===== src/rtl/adat_rx_pkg.sv =====
// rtl/adat_rx_pkg.sv - shared constants, state type and group/channel helper for the ADAT receive sequencer
package adat_rx_pkg;

  localparam int ADAT_GROUPS   = 49;
  localparam int GROUP_BITS    = 5;
  localparam int MAX_BEAT_BITS = 5;

  typedef enum logic {
    ST_HUNT = 1'b0,
    ST_RUN  = 1'b1
  } state_t;

  // Group 0 carries the user nibble, so channel groups start at 1.
  function automatic logic [2:0] group_to_ch(input logic [5:0] g, input int nibbles_per_ch);
    int t;
    t = (int'(g) - 1) / nibbles_per_ch;
    return t[2:0];
  endfunction

endpackage


===== src/rtl/adat_rx_beat_serializer.sv =====
// rtl/adat_rx_beat_serializer.sv - holds one decoder beat and drains it one bit per cycle, oldest first
module adat_rx_beat_serializer
  import adat_rx_pkg::*;
(
  input  logic       i_clk,
  input  logic       i_rst,
  input  logic       i_load,
  input  logic [4:0] i_bits,
  input  logic [2:0] i_bit_count,
  input  logic       i_flush,
  output logic       o_bit_valid,
  output logic       o_bit,
  output logic       o_overrun
);

  logic [4:0] r_hold;
  logic [2:0] r_pending;
  logic       w_beat;
  logic       w_accept;

  assign w_beat      = i_load && (i_bit_count != 3'd0) && (i_bit_count <= 3'(MAX_BEAT_BITS));
  assign o_overrun   = w_beat && (r_pending >= 3'd2);
  assign w_accept    = w_beat && (r_pending <= 3'd1);
  assign o_bit_valid = (r_pending != 3'd0);
  assign o_bit       = r_hold[0];

  // A new beat may load in the same cycle the last pending bit is consumed.
  always_ff @(posedge i_clk or negedge i_rst) begin
    if (!i_rst) begin
      r_hold    <= 5'd0;
      r_pending <= 3'd0;
    end else if (i_flush || o_overrun) begin
      r_hold    <= 5'd0;
      r_pending <= 3'd0;
    end else if (w_accept) begin
      r_hold    <= i_bits;
      r_pending <= i_bit_count;
    end else if (r_pending != 3'd0) begin
      r_hold    <= {1'b0, r_hold[4:1]};
      r_pending <= r_pending - 3'd1;
    end
  end

endmodule


===== src/rtl/adat_rx_frame_sequencer.sv =====
// rtl/adat_rx_frame_sequencer.sv - tracks the 49 post-sync groups of an ADAT frame, checks separators, emits user nibble and channel samples
module adat_rx_frame_sequencer
  import adat_rx_pkg::*;
#(
  parameter int NUM_CH         = 8,
  parameter int NIBBLES_PER_CH = 6
) (
  input  logic                          i_clk,
  input  logic                          i_rst,
  input  logic                          i_sync,
  input  logic                          i_valid,
  input  logic [4:0]                    i_bits,
  input  logic [2:0]                    i_bit_count,
  output logic                          o_sync_mask,
  output logic [3:0]                    o_user,
  output logic [4*NIBBLES_PER_CH-1:0]   o_sample,
  output logic [2:0]                    o_sample_ch,
  output logic                          o_sample_valid,
  output logic                          o_frame_done,
  output logic                          o_err_sep,
  output logic                          o_err_short,
  output logic                          o_err_overrun
);

  localparam int          SW         = 4 * NIBBLES_PER_CH;
  localparam logic [5:0]  LAST_GROUP = 6'(NUM_CH * NIBBLES_PER_CH);
  localparam logic [2:0]  NIB_LAST   = 3'(NIBBLES_PER_CH - 1);
  localparam logic [2:0]  SEP_POS    = 3'(GROUP_BITS - 1);

  state_t          r_state, w_state_nxt;
  logic [5:0]      r_group, w_group_nxt;
  logic [2:0]      r_bit_pos, w_bit_pos_nxt;
  logic [2:0]      r_nib, w_nib_nxt;
  logic [SW-1:0]   r_shift, w_shift_nxt;
  logic [3:0]      r_user_pend, w_user_pend_nxt;
  logic [3:0]      r_user, w_user_nxt;
  logic [SW-1:0]   r_sample, w_sample_nxt;
  logic [2:0]      r_sample_ch, w_sample_ch_nxt;
  logic            r_sync_mask;
  logic            r_sample_valid, w_sample_valid_nxt;
  logic            r_frame_done, w_frame_done_nxt;
  logic            r_err_sep, w_err_sep_nxt;
  logic            r_err_short, w_err_short_nxt;
  logic            r_err_overrun, w_err_overrun_nxt;

  logic            w_load;
  logic            w_flush;
  logic            w_bit_valid;
  logic            w_bit;
  logic            w_overrun;
  logic            w_frame_end;
  logic            w_take;

  assign w_load = i_valid && (r_state == ST_RUN) && !i_sync;

  adat_rx_beat_serializer u_ser (
    .i_clk       (i_clk),
    .i_rst       (i_rst),
    .i_load      (w_load),
    .i_bits      (i_bits),
    .i_bit_count (i_bit_count),
    .i_flush     (w_flush),
    .o_bit_valid (w_bit_valid),
    .o_bit       (w_bit),
    .o_overrun   (w_overrun)
  );

  assign w_frame_end = (r_state == ST_RUN) && !w_overrun && w_bit_valid &&
                       (r_bit_pos == SEP_POS) && w_bit && (r_group == LAST_GROUP);
  // A sync discards the bit in flight unless that bit completes the frame.
  assign w_take = (r_state == ST_RUN) && w_bit_valid && !w_overrun && (!i_sync || w_frame_end);

  always_comb begin
    w_state_nxt        = r_state;
    w_group_nxt        = r_group;
    w_bit_pos_nxt      = r_bit_pos;
    w_nib_nxt          = r_nib;
    w_shift_nxt        = r_shift;
    w_user_pend_nxt    = r_user_pend;
    w_user_nxt         = r_user;
    w_sample_nxt       = r_sample;
    w_sample_ch_nxt    = r_sample_ch;
    w_sample_valid_nxt = 1'b0;
    w_frame_done_nxt   = 1'b0;
    w_err_sep_nxt      = 1'b0;
    w_err_short_nxt    = 1'b0;
    w_err_overrun_nxt  = 1'b0;
    w_flush            = 1'b0;

    if ((r_state == ST_RUN) && w_overrun) begin
      w_err_overrun_nxt = 1'b1;
      w_state_nxt       = ST_HUNT;
    end

    if (w_take) begin
      if (r_bit_pos != SEP_POS) begin
        w_shift_nxt   = {r_shift[SW-2:0], w_bit};
        w_bit_pos_nxt = r_bit_pos + 3'd1;
      end else if (!w_bit) begin
        w_err_sep_nxt = 1'b1;
        w_state_nxt   = ST_HUNT;
        w_flush       = 1'b1;
      end else begin
        w_bit_pos_nxt = 3'd0;
        if (r_group == 6'd0) begin
          w_user_pend_nxt = r_shift[3:0];
        end else if (r_nib == NIB_LAST) begin
          w_sample_valid_nxt = 1'b1;
          w_sample_nxt       = r_shift;
          w_sample_ch_nxt    = group_to_ch(r_group, NIBBLES_PER_CH);
          w_nib_nxt          = 3'd0;
        end else begin
          w_nib_nxt = r_nib + 3'd1;
        end
        if (w_frame_end) begin
          w_frame_done_nxt = 1'b1;
          w_user_nxt       = r_user_pend;
          w_state_nxt      = ST_HUNT;
          w_flush          = 1'b1;
        end else begin
          w_group_nxt = r_group + 6'd1;
        end
      end
    end

    if (i_sync) begin
      if ((r_state == ST_RUN) && !w_frame_end) w_err_short_nxt = 1'b1;
      w_state_nxt   = ST_RUN;
      w_group_nxt   = 6'd0;
      w_bit_pos_nxt = 3'd0;
      w_nib_nxt     = 3'd0;
      w_shift_nxt   = '0;
      w_flush       = 1'b1;
    end
  end

  always_ff @(posedge i_clk or negedge i_rst) begin
    if (!i_rst) begin
      r_state        <= ST_HUNT;
      r_group        <= 6'd0;
      r_bit_pos      <= 3'd0;
      r_nib          <= 3'd0;
      r_shift        <= '0;
      r_user_pend    <= 4'd0;
      r_user         <= 4'd0;
      r_sample       <= '0;
      r_sample_ch    <= 3'd0;
      r_sync_mask    <= 1'b0;
      r_sample_valid <= 1'b0;
      r_frame_done   <= 1'b0;
      r_err_sep      <= 1'b0;
      r_err_short    <= 1'b0;
      r_err_overrun  <= 1'b0;
    end else begin
      r_state        <= w_state_nxt;
      r_group        <= w_group_nxt;
      r_bit_pos      <= w_bit_pos_nxt;
      r_nib          <= w_nib_nxt;
      r_shift        <= w_shift_nxt;
      r_user_pend    <= w_user_pend_nxt;
      r_user         <= w_user_nxt;
      r_sample       <= w_sample_nxt;
      r_sample_ch    <= w_sample_ch_nxt;
      r_sync_mask    <= (w_state_nxt == ST_RUN);
      r_sample_valid <= w_sample_valid_nxt;
      r_frame_done   <= w_frame_done_nxt;
      r_err_sep      <= w_err_sep_nxt;
      r_err_short    <= w_err_short_nxt;
      r_err_overrun  <= w_err_overrun_nxt;
    end
  end

  assign o_sync_mask    = r_sync_mask;
  assign o_user         = r_user;
  assign o_sample       = r_sample;
  assign o_sample_ch    = r_sample_ch;
  assign o_sample_valid = r_sample_valid;
  assign o_frame_done   = r_frame_done;
  assign o_err_sep      = r_err_sep;
  assign o_err_short    = r_err_short;
  assign o_err_overrun  = r_err_overrun;

endmodule

===== config.mk =====
export PLATFORM = ihp-sg13g2
export DESIGN_NAME = adat_rx_frame_sequencer
export DESIGN_NICKNAME = d
export VERILOG_FILES = /design/src/rtl/adat_rx_pkg.sv /design/src/rtl/adat_rx_beat_serializer.sv /design/src/rtl/adat_rx_frame_sequencer.sv
export SDC_FILE = /design/constraint.sdc
export NUM_CORES = 1
export LEC_CHECK = 0
export BUFFER_PORTS_ARGS = -buffer_cell sg13g2_buf_2
export CORE_UTILIZATION = 52
export DETAILED_ROUTE_END_ITERATION = 12
export GPL_TIMING_DRIVEN = 1
export PLACE_DENSITY = 0.79
export SYNTH_ARGS = -nofsm -noshare
export SYNTH_HDL_FRONTEND = slang
export SYNTH_SLANG_ARGS = --single-unit

===== constraint.sdc =====
create_clock -name i_clk -period 2.5 [get_ports i_clk]
set_clock_uncertainty 0.15 [all_clocks]
set_input_delay 0.375 -clock i_clk [delete_from_list [all_inputs] [get_ports i_clk]]
set_output_delay 0.375 -clock i_clk [all_outputs]
set_load 0.01 [all_outputs]

==> results of run 1 <==
## worst min path at each step
stage / cells past startpoint / slack, ns / endpoint
3_5_place_dp: 2 / 0.15 / r_shift[12]
6_report: 3 / 0.08 / u_ser.r_hold[4]
2_1_floorplan: 2 / 0.13 / r_shift[23]
4_1_cts: 3 / 0.07 / u_ser.r_hold[4]
5_1_grt: 3 / 0.09 / u_ser.r_hold[4]
3_3_place_gp: 2 / 0.15 / r_shift[17]
## tightest hold or removal path: stages
cell     delay (ns)
buf_2          0.06
a21oi_1        0.06
nor4_1         0.03
## kinds of logic (layout without fill, tap and decap cells)
logic type	Yosys count	in the layout	share of synthesized area, %
simple gates	159	159	18.9
flops	85	85	58.3
compound gates	58	58	7.70
mux	38	38	9.65
buf+inv	29	125	3.99
xor+xnor	7	7	1.42
## metrics by stage
stage | hold WS, ns | total power, mW | setup WS (ns)
after floorplan | 0.127 | 2.26 | 0.833
after global placement | 0.145 | 2.39 | 0.557
after detailed placement | 0.153 | 2.40 | 0.467
after CTS | 0.0705 | 3.24 | 0.657
after global routing | 0.0891 | 3.36 | 0.434
final | 0.0762 | 3.23 | 0.644
## flip-flops by register name, summed over array words and instances (netlist names), 4 cells and up
| name | cells |
|---|---|
| r_shift | 24 |
| o_sample | 24 |
| r_group | 6 |
| o_user | 4 |
| u_ser.r_hold | 5 |
| r_user_pend | 4 |
## final cells by class
cell class                      count  share of cell area (%)
Inverter                           10                   0.673
Clock buffer                       17                    4.85
Clock inverter                     11                   0.741
Multi-Input combinational cell    262                    33.3
Sequential cell                    85                    51.5
Timing Repair Buffer               87                    8.91
## cells in the final DEF (no fill, tap or decap), types with 3 or more instances in the layout
cell type	n
mux2_1	38
nand3_1	10
a21oi_1	36
buf_8	16
or2_1	6
nand2b_1	5
buf_1	38
nand4_1	4
xnor2_1	3
inv_1	21
nor2b_1	11
dfrbpq_1	85
nor2_1	22
nand3b_1	4
buf_2	49
or3_1	3
nor3_1	13
o21ai_1	16
and2_1	5
nand2_1	69
xor2_1	4
## metal layers
metal,routed length (um),part of all wire (%)
Metal2,6280,55
Metal3,4860,42
Metal4,352,3.1
Metal5,0,0
## power by group through the flow
stage               logic (mW)  registers [mW]  clock network (mW)
floorplan                0.277            1.98                   0
global placement         0.392            1.99                   0
detailed placement       0.402            2.00                   0
CTS                      0.411            1.97               0.857
global route             0.467            1.98               0.912
finish                   0.414            1.98               0.844
==> flow_metrics.env, run 1 <==
export IMPL_synth_area_top_cells="dfrbpq_1 58%, mux2_1 9.7%, nand2_1 7.0%, a21oi_1 4.6%, nor2_1 2.2%"
export IMPL_routed_wl_mm=11.5
export IMPL_arrival_ns=1.93
export IMPL_min_period_ns=1.86
export IMPL_syn_to_final_growth_pct=13.2
export IMPL_critPathMaxStageDelay_ns=0.25
export IMPL_synthFlopType="dfrbpq_1"
export IMPL_fp_coreArea_sq_um=13200
export IMPL_clock_sinks=85
export IMPL_crit_type="flip-flop to flip-flop"
export IMPL_placed_cell_area_sq_um=7630
export IMPL_row_count=30
export IMPL_register_area_sq_um=4160
export IMPL_violations="max-fanout violations"
export IMPL_cts_clk_slew_worst_paths_ns=0.04
export IMPL_crit_fanout=8
export IMPL_antenna_found_initial=0
export IMPL_synthTopCellsByCount="85 x dfrbpq_1, 69 x nand2_1, 38 x mux2_1"
export IMPL_drcViolationCount=0
export IMPL_dp_cells=444
export IMPL_relSlewSlack_pct=86.4
export IMPL_timing_rr_start="r_group[3]"
export IMPL_nets=475
export IMPL_drv_fanout=1
export IMPL_ctsResizeCount=0
export IMPL_outcome="finished with violations"
export IMPL_num_tap_cells=0
export IMPL_hold_class="primary input to flip-flop"
export IMPL_synth_seq_cells=85
export IMPL_rr_worst_depth=7
export IMPL_tightest_slew_ns=0.340
export IMPL_synth_top_area_share_pct=58.3
export IMPL_holdBufCountCts=0
export IMPL_grt_pass1_wl_mm=18.9
export IMPL_setup_viol=0
export IMPL_htreeDepth=4
export IMPL_multi_input_area_sq_um=2690
export IMPL_cap_violations=0
export IMPL_grt_busiest_layer="Metal2"
export IMPL_worstSetupEndpoint="o_sample[14]"
export IMPL_period_share_pct=74.2
export IMPL_fmax_ghz=0.539
export IMPL_die_area_sq_um=23200
export IMPL_cts_tree="built"
export IMPL_power_leakage_nw=370
export IMPL_cts_setup_buffers=0
export IMPL_clock_root_buffer="buf_4"
export IMPL_cts_buffers=17
export IMPL_syn_nets=388
export IMPL_synth_area_leader_cell="dfrbpq_1"
export IMPL_postSynthCellCount=376
export IMPL_dp_hpwl_mm=8.67
export IMPL_crit_start="r_group[3]"
export IMPL_power_per_cell_area_nw_per_um2=400
export IMPL_post_synth_cell_area_avg_sq_um=19.0
export IMPL_grt_use_metal2_pct=18.7
export IMPL_p_sw_share_pct=20.7
export IMPL_die_w_um=152
export IMPL_rrSetupSlack_ns=0.64
export IMPL_fillCellCount=653
export IMPL_rr_endpoint="o_sample[14]"
export IMPL_drv_slew=0
export IMPL_grtUsagemetal4_pct=0.412
export IMPL_ys_seq_area_share_pct=58.3
export IMPL_drtIter0Drc=206
export IMPL_io_buffers=48
export IMPL_ant_nets=0
export IMPL_place_congestion=0.489
export IMPL_final_layout_size_suffix_gt1_share_pct=15.5
export IMPL_avgRoutedWirePerCell_um=24.3
export IMPL_critPathBufInv=1
export IMPL_synth_most_common_cell="dfrbpq_1"
export IMPL_internal_power_mw=2.56
export IMPL_grt_overflow=0
export IMPL_p_seq_share_pct=61.1
export IMPL_fin_setup_tns_ns=0
export IMPL_path_cells="nor4_2 -> nand3_1 -> o21ai_1 -> nand3b_1 -> or2_1 -> buf_1 -> mux2_1"
export IMPL_drt_first_pass_iters=4
export IMPL_hold_viol=0
export IMPL_stdcell_count=472
export IMPL_final_core_util_pct=61.1
export IMPL_cp_slowest_cell="nor4_2"
export IMPL_io_pins=49
export IMPL_grt_use_metal3_pct=10.1
export IMPL_vias_per_cell=6.16
export IMPL_fp_dieH_um=152
export IMPL_rsz0062_at_grt="no"
export IMPL_insertion_delay_ns=0.34
export IMPL_min_from="i_bits[4]"
export IMPL_initial_core_util_pct=54.0
export IMPL_power_share_clock_pct=26.1
export IMPL_p_sw_uw=671
export IMPL_grt_pass1_vias=3059
export IMPL_n_antenna_cell=0
export IMPL_fin_area_sq_um=8080
export IMPL_grt_max_degree=17
export IMPL_syn_cell_area_sq_um=7140
export IMPL_comb_power_share_pct=12.8
export IMPL_critPathRequiredTime_ns=2.57
export IMPL_grtUsageTotal_pct=7.01
export IMPL_clk_path_buf_depth=2
export IMPL_ys_warnings_count=1
export IMPL_end_kind="flip-flop"
export IMPL_start_kind="flip-flop"
export IMPL_ys_types=31
export IMPL_path_depth=7
export IMPL_ir_worst_vdd_uv=6290
export IMPL_crit_family="simple AND/OR/NAND/NOR gates"
export IMPL_dr_total_vias=2909
No activity file was read; power rests on OpenSTA's default activity.
==> run 2: changes to the inputs <==
==> constraint.sdc (replaced) <==
create_clock -name i_clk -period 1.9 [get_ports i_clk]
set_clock_uncertainty 0.15 [all_clocks]
set_input_delay 0.285 -clock i_clk [delete_from_list [all_inputs] [get_ports i_clk]]
set_output_delay 0.285 -clock i_clk [all_outputs]
set_load 0.01 [all_outputs]
==> flow_metrics.env, run 2 (synthesis gave the netlist of run 1 again) <==
export IMPL_outcome="finished with violations"
export IMPL_violations="max-fanout violations"
export IMPL_tightest_slew_ns=0.250
export IMPL_path_cells="nor4_2 -> nand3_1 -> buf_2 -> o21ai_1 -> nand3b_1 -> or2_1 -> buf_4 -> buf_4 -> mux2_1"
export IMPL_critPathBufInv=3
export IMPL_num_tap_cells=0
export IMPL_hold_viol=0
export IMPL_initial_core_util_pct=54.0
export IMPL_fin_setup_tns_ns=0
export IMPL_rsz0062_at_grt="no"
export IMPL_layout_cells_most_common="dfrbpq_1"
export IMPL_rr_worst_depth=9
export IMPL_placed_cell_area_sq_um=7680
export IMPL_min_period_ns=1.75
export IMPL_insertion_delay_ns=0.34
export IMPL_fillCellCount=644
export IMPL_grt_overflow=0
export IMPL_drv_slew=0
export IMPL_drtIter0Drc=146
export IMPL_drcViolationCount=0
export IMPL_clk_path_buf_depth=2
export IMPL_cts_clk_slew_worst_paths_ns=0.04
export IMPL_crit_start="r_group[3]"
export IMPL_relSlewSlack_pct=90.0
export IMPL_crit_family="simple AND/OR/NAND/NOR gates"
export IMPL_power_leakage_nw=366
export IMPL_arrival_ns=1.81
export IMPL_critPathMaxStageDelay_ns=0.24
export IMPL_die_w_um=152
export IMPL_fmax_ghz=0.572
export IMPL_cp_slowest_cell="dfrbpq_1"
export IMPL_io_buffers=48
export IMPL_final_layout_size_suffix_gt1_share_pct=15.7
export IMPL_fin_area_sq_um=8160
export IMPL_nets=482
export IMPL_fp_coreArea_sq_um=13200
export IMPL_cap_violations=0
export IMPL_power_total_mw=4.26
export IMPL_dr_total_vias=2913
export IMPL_grt_pass1_vias=2978
export IMPL_drv_fanout=1
export IMPL_layout_common_cells="85 x dfrbpq_1, 69 x nand2_1, 49 x buf_2"
export IMPL_hold_class="primary input to asynchronous set/reset pin"
export IMPL_clock_sinks=85
export IMPL_path_depth=9
export IMPL_critPathRequiredTime_ns=1.96
export IMPL_drt_first_pass_iters=4
export IMPL_final_core_util_pct=61.7
export IMPL_avgRoutedWirePerCell_um=23.8
export IMPL_die_area_sq_um=23200
export IMPL_fp_dieH_um=152
export IMPL_power_per_cell_area_nw_per_um2=522
export IMPL_cts_tree="built"
export IMPL_grt_max_degree=17
export IMPL_multi_input_area_sq_um=2690
export IMPL_htreeDepth=4
export IMPL_cpMostUsedCell="buf_4"
export IMPL_start_kind="flip-flop"
export IMPL_row_count=30
export IMPL_period_share_pct=92.0
export IMPL_clock_root_buffer="buf_4"
export IMPL_ir_worst_vdd_uv=13000
export IMPL_routed_wl_mm=11.4
export IMPL_register_area_sq_um=4160
export IMPL_timing_rr_start="r_group[3]"
export IMPL_grtUsageTotal_pct=6.98
export IMPL_n_antenna_cell=0
export IMPL_syn_to_final_growth_pct=14.2
export IMPL_ctsResizeCount=0
export IMPL_io_pins=49
export IMPL_grt_pass1_wl_mm=18.7
export IMPL_place_congestion=0.495
export IMPL_dp_hpwl_mm=8.48
export IMPL_antenna_found_initial=0
export IMPL_vias_per_cell=6.08
export IMPL_setup_viol=0
export IMPL_end_kind="flip-flop"
export IMPL_cts_buffers=17
export IMPL_crit_type="flip-flop to flip-flop"
export IMPL_crit_fanout=8
export IMPL_ant_nets=0
==> run 2: cell types whose count changed in the layout (fill, tap and decap cells not counted) <==
cell	previous run	this run
buf_1	38	42
buf_4	1	3
dlygate4sd3_1	0	1
==> run 2: timing repair <==
item / CTS / global route
hold endpoints to repair: 1 / 0
setup buffers: 0 / 1
hold buffers: 1 / 0
endpoints found under the setup margin: 0 / 3
==> run 2: area by class of cell <==
| type | instances | share of cell area (%) |
|---|---|---|
| Sequential cell | 85 | 51.0 |
| Multi-Input combinational cell | 262 | 33.0 |
| Clock buffer | 17 | 4.80 |
| Timing Repair Buffer | 94 | 9.74 |
| Clock inverter | 11 | 0.734 |
| Inverter | 10 | 0.667 |
==> run 2: path summary, 6_finish.rpt <==
check	end	slack, ns
hold / removal	u_ser.r_pending[1]	0.03
setup reg to reg	o_sample[21]	0.15
setup / recovery	o_sample[21]	0.15
max in group asynchronous	o_user[2]	1.06
min in group i_clk	u_ser.r_pending[0]	0.08
hold reg to reg	r_shift[23]	0.15
==> run 2: per-stage QoR <==
stage	setup WS [ns]	hold slack, ns	cells
after floorplan	0.323	0.127	376
final	0.152	0.0328	479
after CTS	0.152	0.0211	478
after global placement	0.236	0.142	449
after global routing	0.0379	0.0200	479
after detailed placement	0.181	0.143	449
==> run 2: metal layers <==
| layer | routed length, um | up-vias | share of wire [%] | track usage, % |
|---|---|---|---|---|
| Metal1 | - | 1540 | - | - |
| Metal2 | 6330 | 1328 | 56 | 18.7 |
| Metal3 | 4880 | 45 | 43 | 10.3 |
| Metal4 | 162 | 0 | 1.4 | 0 |
| Metal5 | 0 | - | 0 | 0 |
==> run 2: report_power, final <==
part / internal (mW) / switching, mW
clock network: 0.652 / 0.462
registers: 2.54 / 0.0563
logic: 0.182 / 0.368
==> run 3: changes to the inputs <==
--- a/config.mk
+++ b/config.mk
@@ -12,4 +12,5 @@
 export PLACE_DENSITY = 0.79
 export SYNTH_ARGS = -nofsm -noshare
 export SYNTH_HDL_FRONTEND = slang
+export SYNTH_HIERARCHICAL = 1
 export SYNTH_SLANG_ARGS = --single-unit
==> constraint.sdc (replaced) <==
create_clock -name i_clk -period 1.9 [get_ports i_clk]
set_clock_uncertainty 0.15 [all_clocks]
set_input_delay 0.38 -clock i_clk [delete_from_list [all_inputs] [get_ports i_clk]]
set_output_delay 0.38 -clock i_clk [all_outputs]
set_load 0.01 [all_outputs]
==> flow_metrics.env, run 3 <==
export IMPL_outcome="finished with violations"
export IMPL_violations="max-fanout violations"
export IMPL_rsz0062_at_grt="no"
export IMPL_cap_violations=0
export IMPL_drv_fanout=1
export IMPL_arrival_ns=1.75
export IMPL_crit_type="flip-flop to flip-flop"
export IMPL_cts_setup_buffers=0
export IMPL_ant_nets=0
export IMPL_tightest_slew_ns=0.235
export IMPL_start_kind="flip-flop"
export IMPL_vias_per_cell=5.94
export IMPL_dp_hpwl_mm=8.79
export IMPL_post_synth_cell_area_avg_sq_um=19.6
export IMPL_period_share_pct=89.4
export IMPL_ys_seq_area_share_pct=58.5
export IMPL_antenna_found_initial=0
export IMPL_dr_total_vias=2822
export IMPL_io_buffers=48
export IMPL_holdBufCountCts=0
export IMPL_initial_core_util_pct=53.8
export IMPL_layout_cells_most_common="dfrbpq_1"
export IMPL_synthFlopType="dfrbpq_1"
export IMPL_synth_area_top_cells="dfrbpq_1 58%, mux2_1 7.6%, nand2_1 6.9%, a21oi_1 5.2%, nor2_1 1.9%"
export IMPL_routed_wl_mm=11.3
export IMPL_n_antenna_cell=0
export IMPL_grtUsageTotal_pct=7.00
export IMPL_cts_tree="built"
export IMPL_fin_area_sq_um=8160
export IMPL_drt_first_pass_iters=4
export IMPL_dp_cells=447
export IMPL_die_area_sq_um=23100
export IMPL_crit_fanout=8
export IMPL_stdcell_count=475
export IMPL_hold_class="primary input to flip-flop"
export IMPL_insertion_delay_ns=0.33
export IMPL_final_layout_size_suffix_gt1_share_pct=19.4
export IMPL_row_count=30
export IMPL_syn_cell_area_sq_um=7120
export IMPL_die_w_um=152
export IMPL_grt_max_degree=17
export IMPL_min_period_ns=1.70
export IMPL_drtIter0Drc=202
export IMPL_power_leakage_nw=368
export IMPL_grt_pass1_vias=2951
export IMPL_relSlewSlack_pct=90.6
export IMPL_timing_hold_ws_ns=0.0679
export IMPL_clock_sinks=85
export IMPL_power_per_cell_area_nw_per_um2=448
export IMPL_syn_to_final_growth_pct=14.6
export IMPL_ys_warnings_count=4
export IMPL_final_core_util_pct=61.7
export IMPL_ctsResizeCount=0
export IMPL_place_congestion=0.481
export IMPL_cts_clk_slew_worst_paths_ns=0.03
export IMPL_nets=478
export IMPL_postSynthCellCount=363
export IMPL_critPathRequiredTime_ns=1.95
export IMPL_hold_viol=0
export IMPL_htreeDepth=4
export IMPL_syn_nets=375
export IMPL_ys_types=39
export IMPL_synth_most_common_cell="dfrbpq_1"
export IMPL_setup_viol=0
export IMPL_grt_overflow=0
export IMPL_synth_area_leader_cell="dfrbpq_1"
export IMPL_drv_slew=0
export IMPL_power_total_mw=3.66
export IMPL_num_tap_cells=0
export IMPL_end_kind="flip-flop"
export IMPL_layout_common_cells="85 x dfrbpq_1, 68 x nand2_1, 56 x buf_2"
export IMPL_synth_top_area_share_pct=58.5
export IMPL_synth_seq_cells=85
export IMPL_worst_slack_ns=0.202
export IMPL_clk_path_buf_depth=2
export IMPL_fp_coreArea_sq_um=13200
export IMPL_synthTopCellsByCount="85 x dfrbpq_1, 68 x nand2_1, 41 x a21oi_1"
export IMPL_placed_cell_area_sq_um=7710
export IMPL_cts_buffers=17
export IMPL_avgRoutedWirePerCell_um=23.9
export IMPL_rrSetupSlack_ns=0.20
export IMPL_grt_pass1_wl_mm=18.8
export IMPL_fp_dieH_um=152
export IMPL_fin_setup_tns_ns=0
export IMPL_io_pins=49
export IMPL_ir_worst_vdd_uv=10900
export IMPL_pre_cts_ws_ns=-0.0500
export IMPL_drcViolationCount=0
export IMPL_clock_root_buffer="buf_4"
export IMPL_fmax_ghz=0.589
run 3: cell count changes in the layout (fill, tap and decap cells not counted), sizes merged, moves of 2 or more:
| cell | delta |
|---|---|
| a21o | +2 |
| a21oi | +5 |
| a221oi | +5 |
| and3 | +2 |
| buf | +11 |
| mux2 | -4 |
| nand3 | +2 |
| nand4 | -2 |
| nor2 | -3 |
| nor2b | -5 |
| nor3 | -6 |
| o21ai | -7 |
| or2 | -5 |
run 3: kinds of logic after synthesis:
kind of cell	after synthesis	synth area share, %
compound gates	63	8.84
xor+xnor	9	1.83
buf+inv	29	4.79
flops	85	58.5
mux	34	8.76
simple gates	143	17.3
run 3: worst paths after layout:
kind	start	endpoint	depth (start not counted)
setup reg to reg	o_sync_mask	r_shift[17]	10
max in group asynchronous	i_rst	r_nib[2]	3
setup / recovery	o_sync_mask	r_shift[17]	10
hold reg to reg	u_ser/r_hold[2]	u_ser/r_hold[1]	2
min in group asynchronous	i_rst	r_nib[1]	1
hold / removal	i_bits[4]	u_ser/r_hold[4]	3
run 3: metal layers:
layer	vias up	wire length, um	GRT usage, %
Metal1	1532	-	-
Metal2	1248	6180	18.1
Metal3	42	5020	10.7
Metal4	0	142	0.0589
Metal5	-	0	0
run 3: cell type report:
type                            instances  area, sq um
Multi-Input combinational cell        249         2630
Sequential cell                        85         4160
Timing Repair Buffer                  104          871
Clock buffer                           17          392
Clock inverter                         11         59.9
Inverter                                9         50.8
Fill cell                             642         5060
run 3: power by group:
group          total [mW]  switching [mW]  internal, mW
Sequential           2.44         0.00869          2.43
Clock                1.09           0.443         0.652
Combinational       0.125          0.0854        0.0393
run 3: worst max-delay path, cell delays in order, from the launching register on:
cell,delay (ns)
dfrbpq_1,0.21
inv_1,0.08
nor3_2,0.13
nand3_1,0.14
nor2_2,0.09
nand3b_1,0.11
buf_1,0.14
a21o_1,0.19
buf_2,0.17
nand2_1,0.07
a21oi_1,0.08
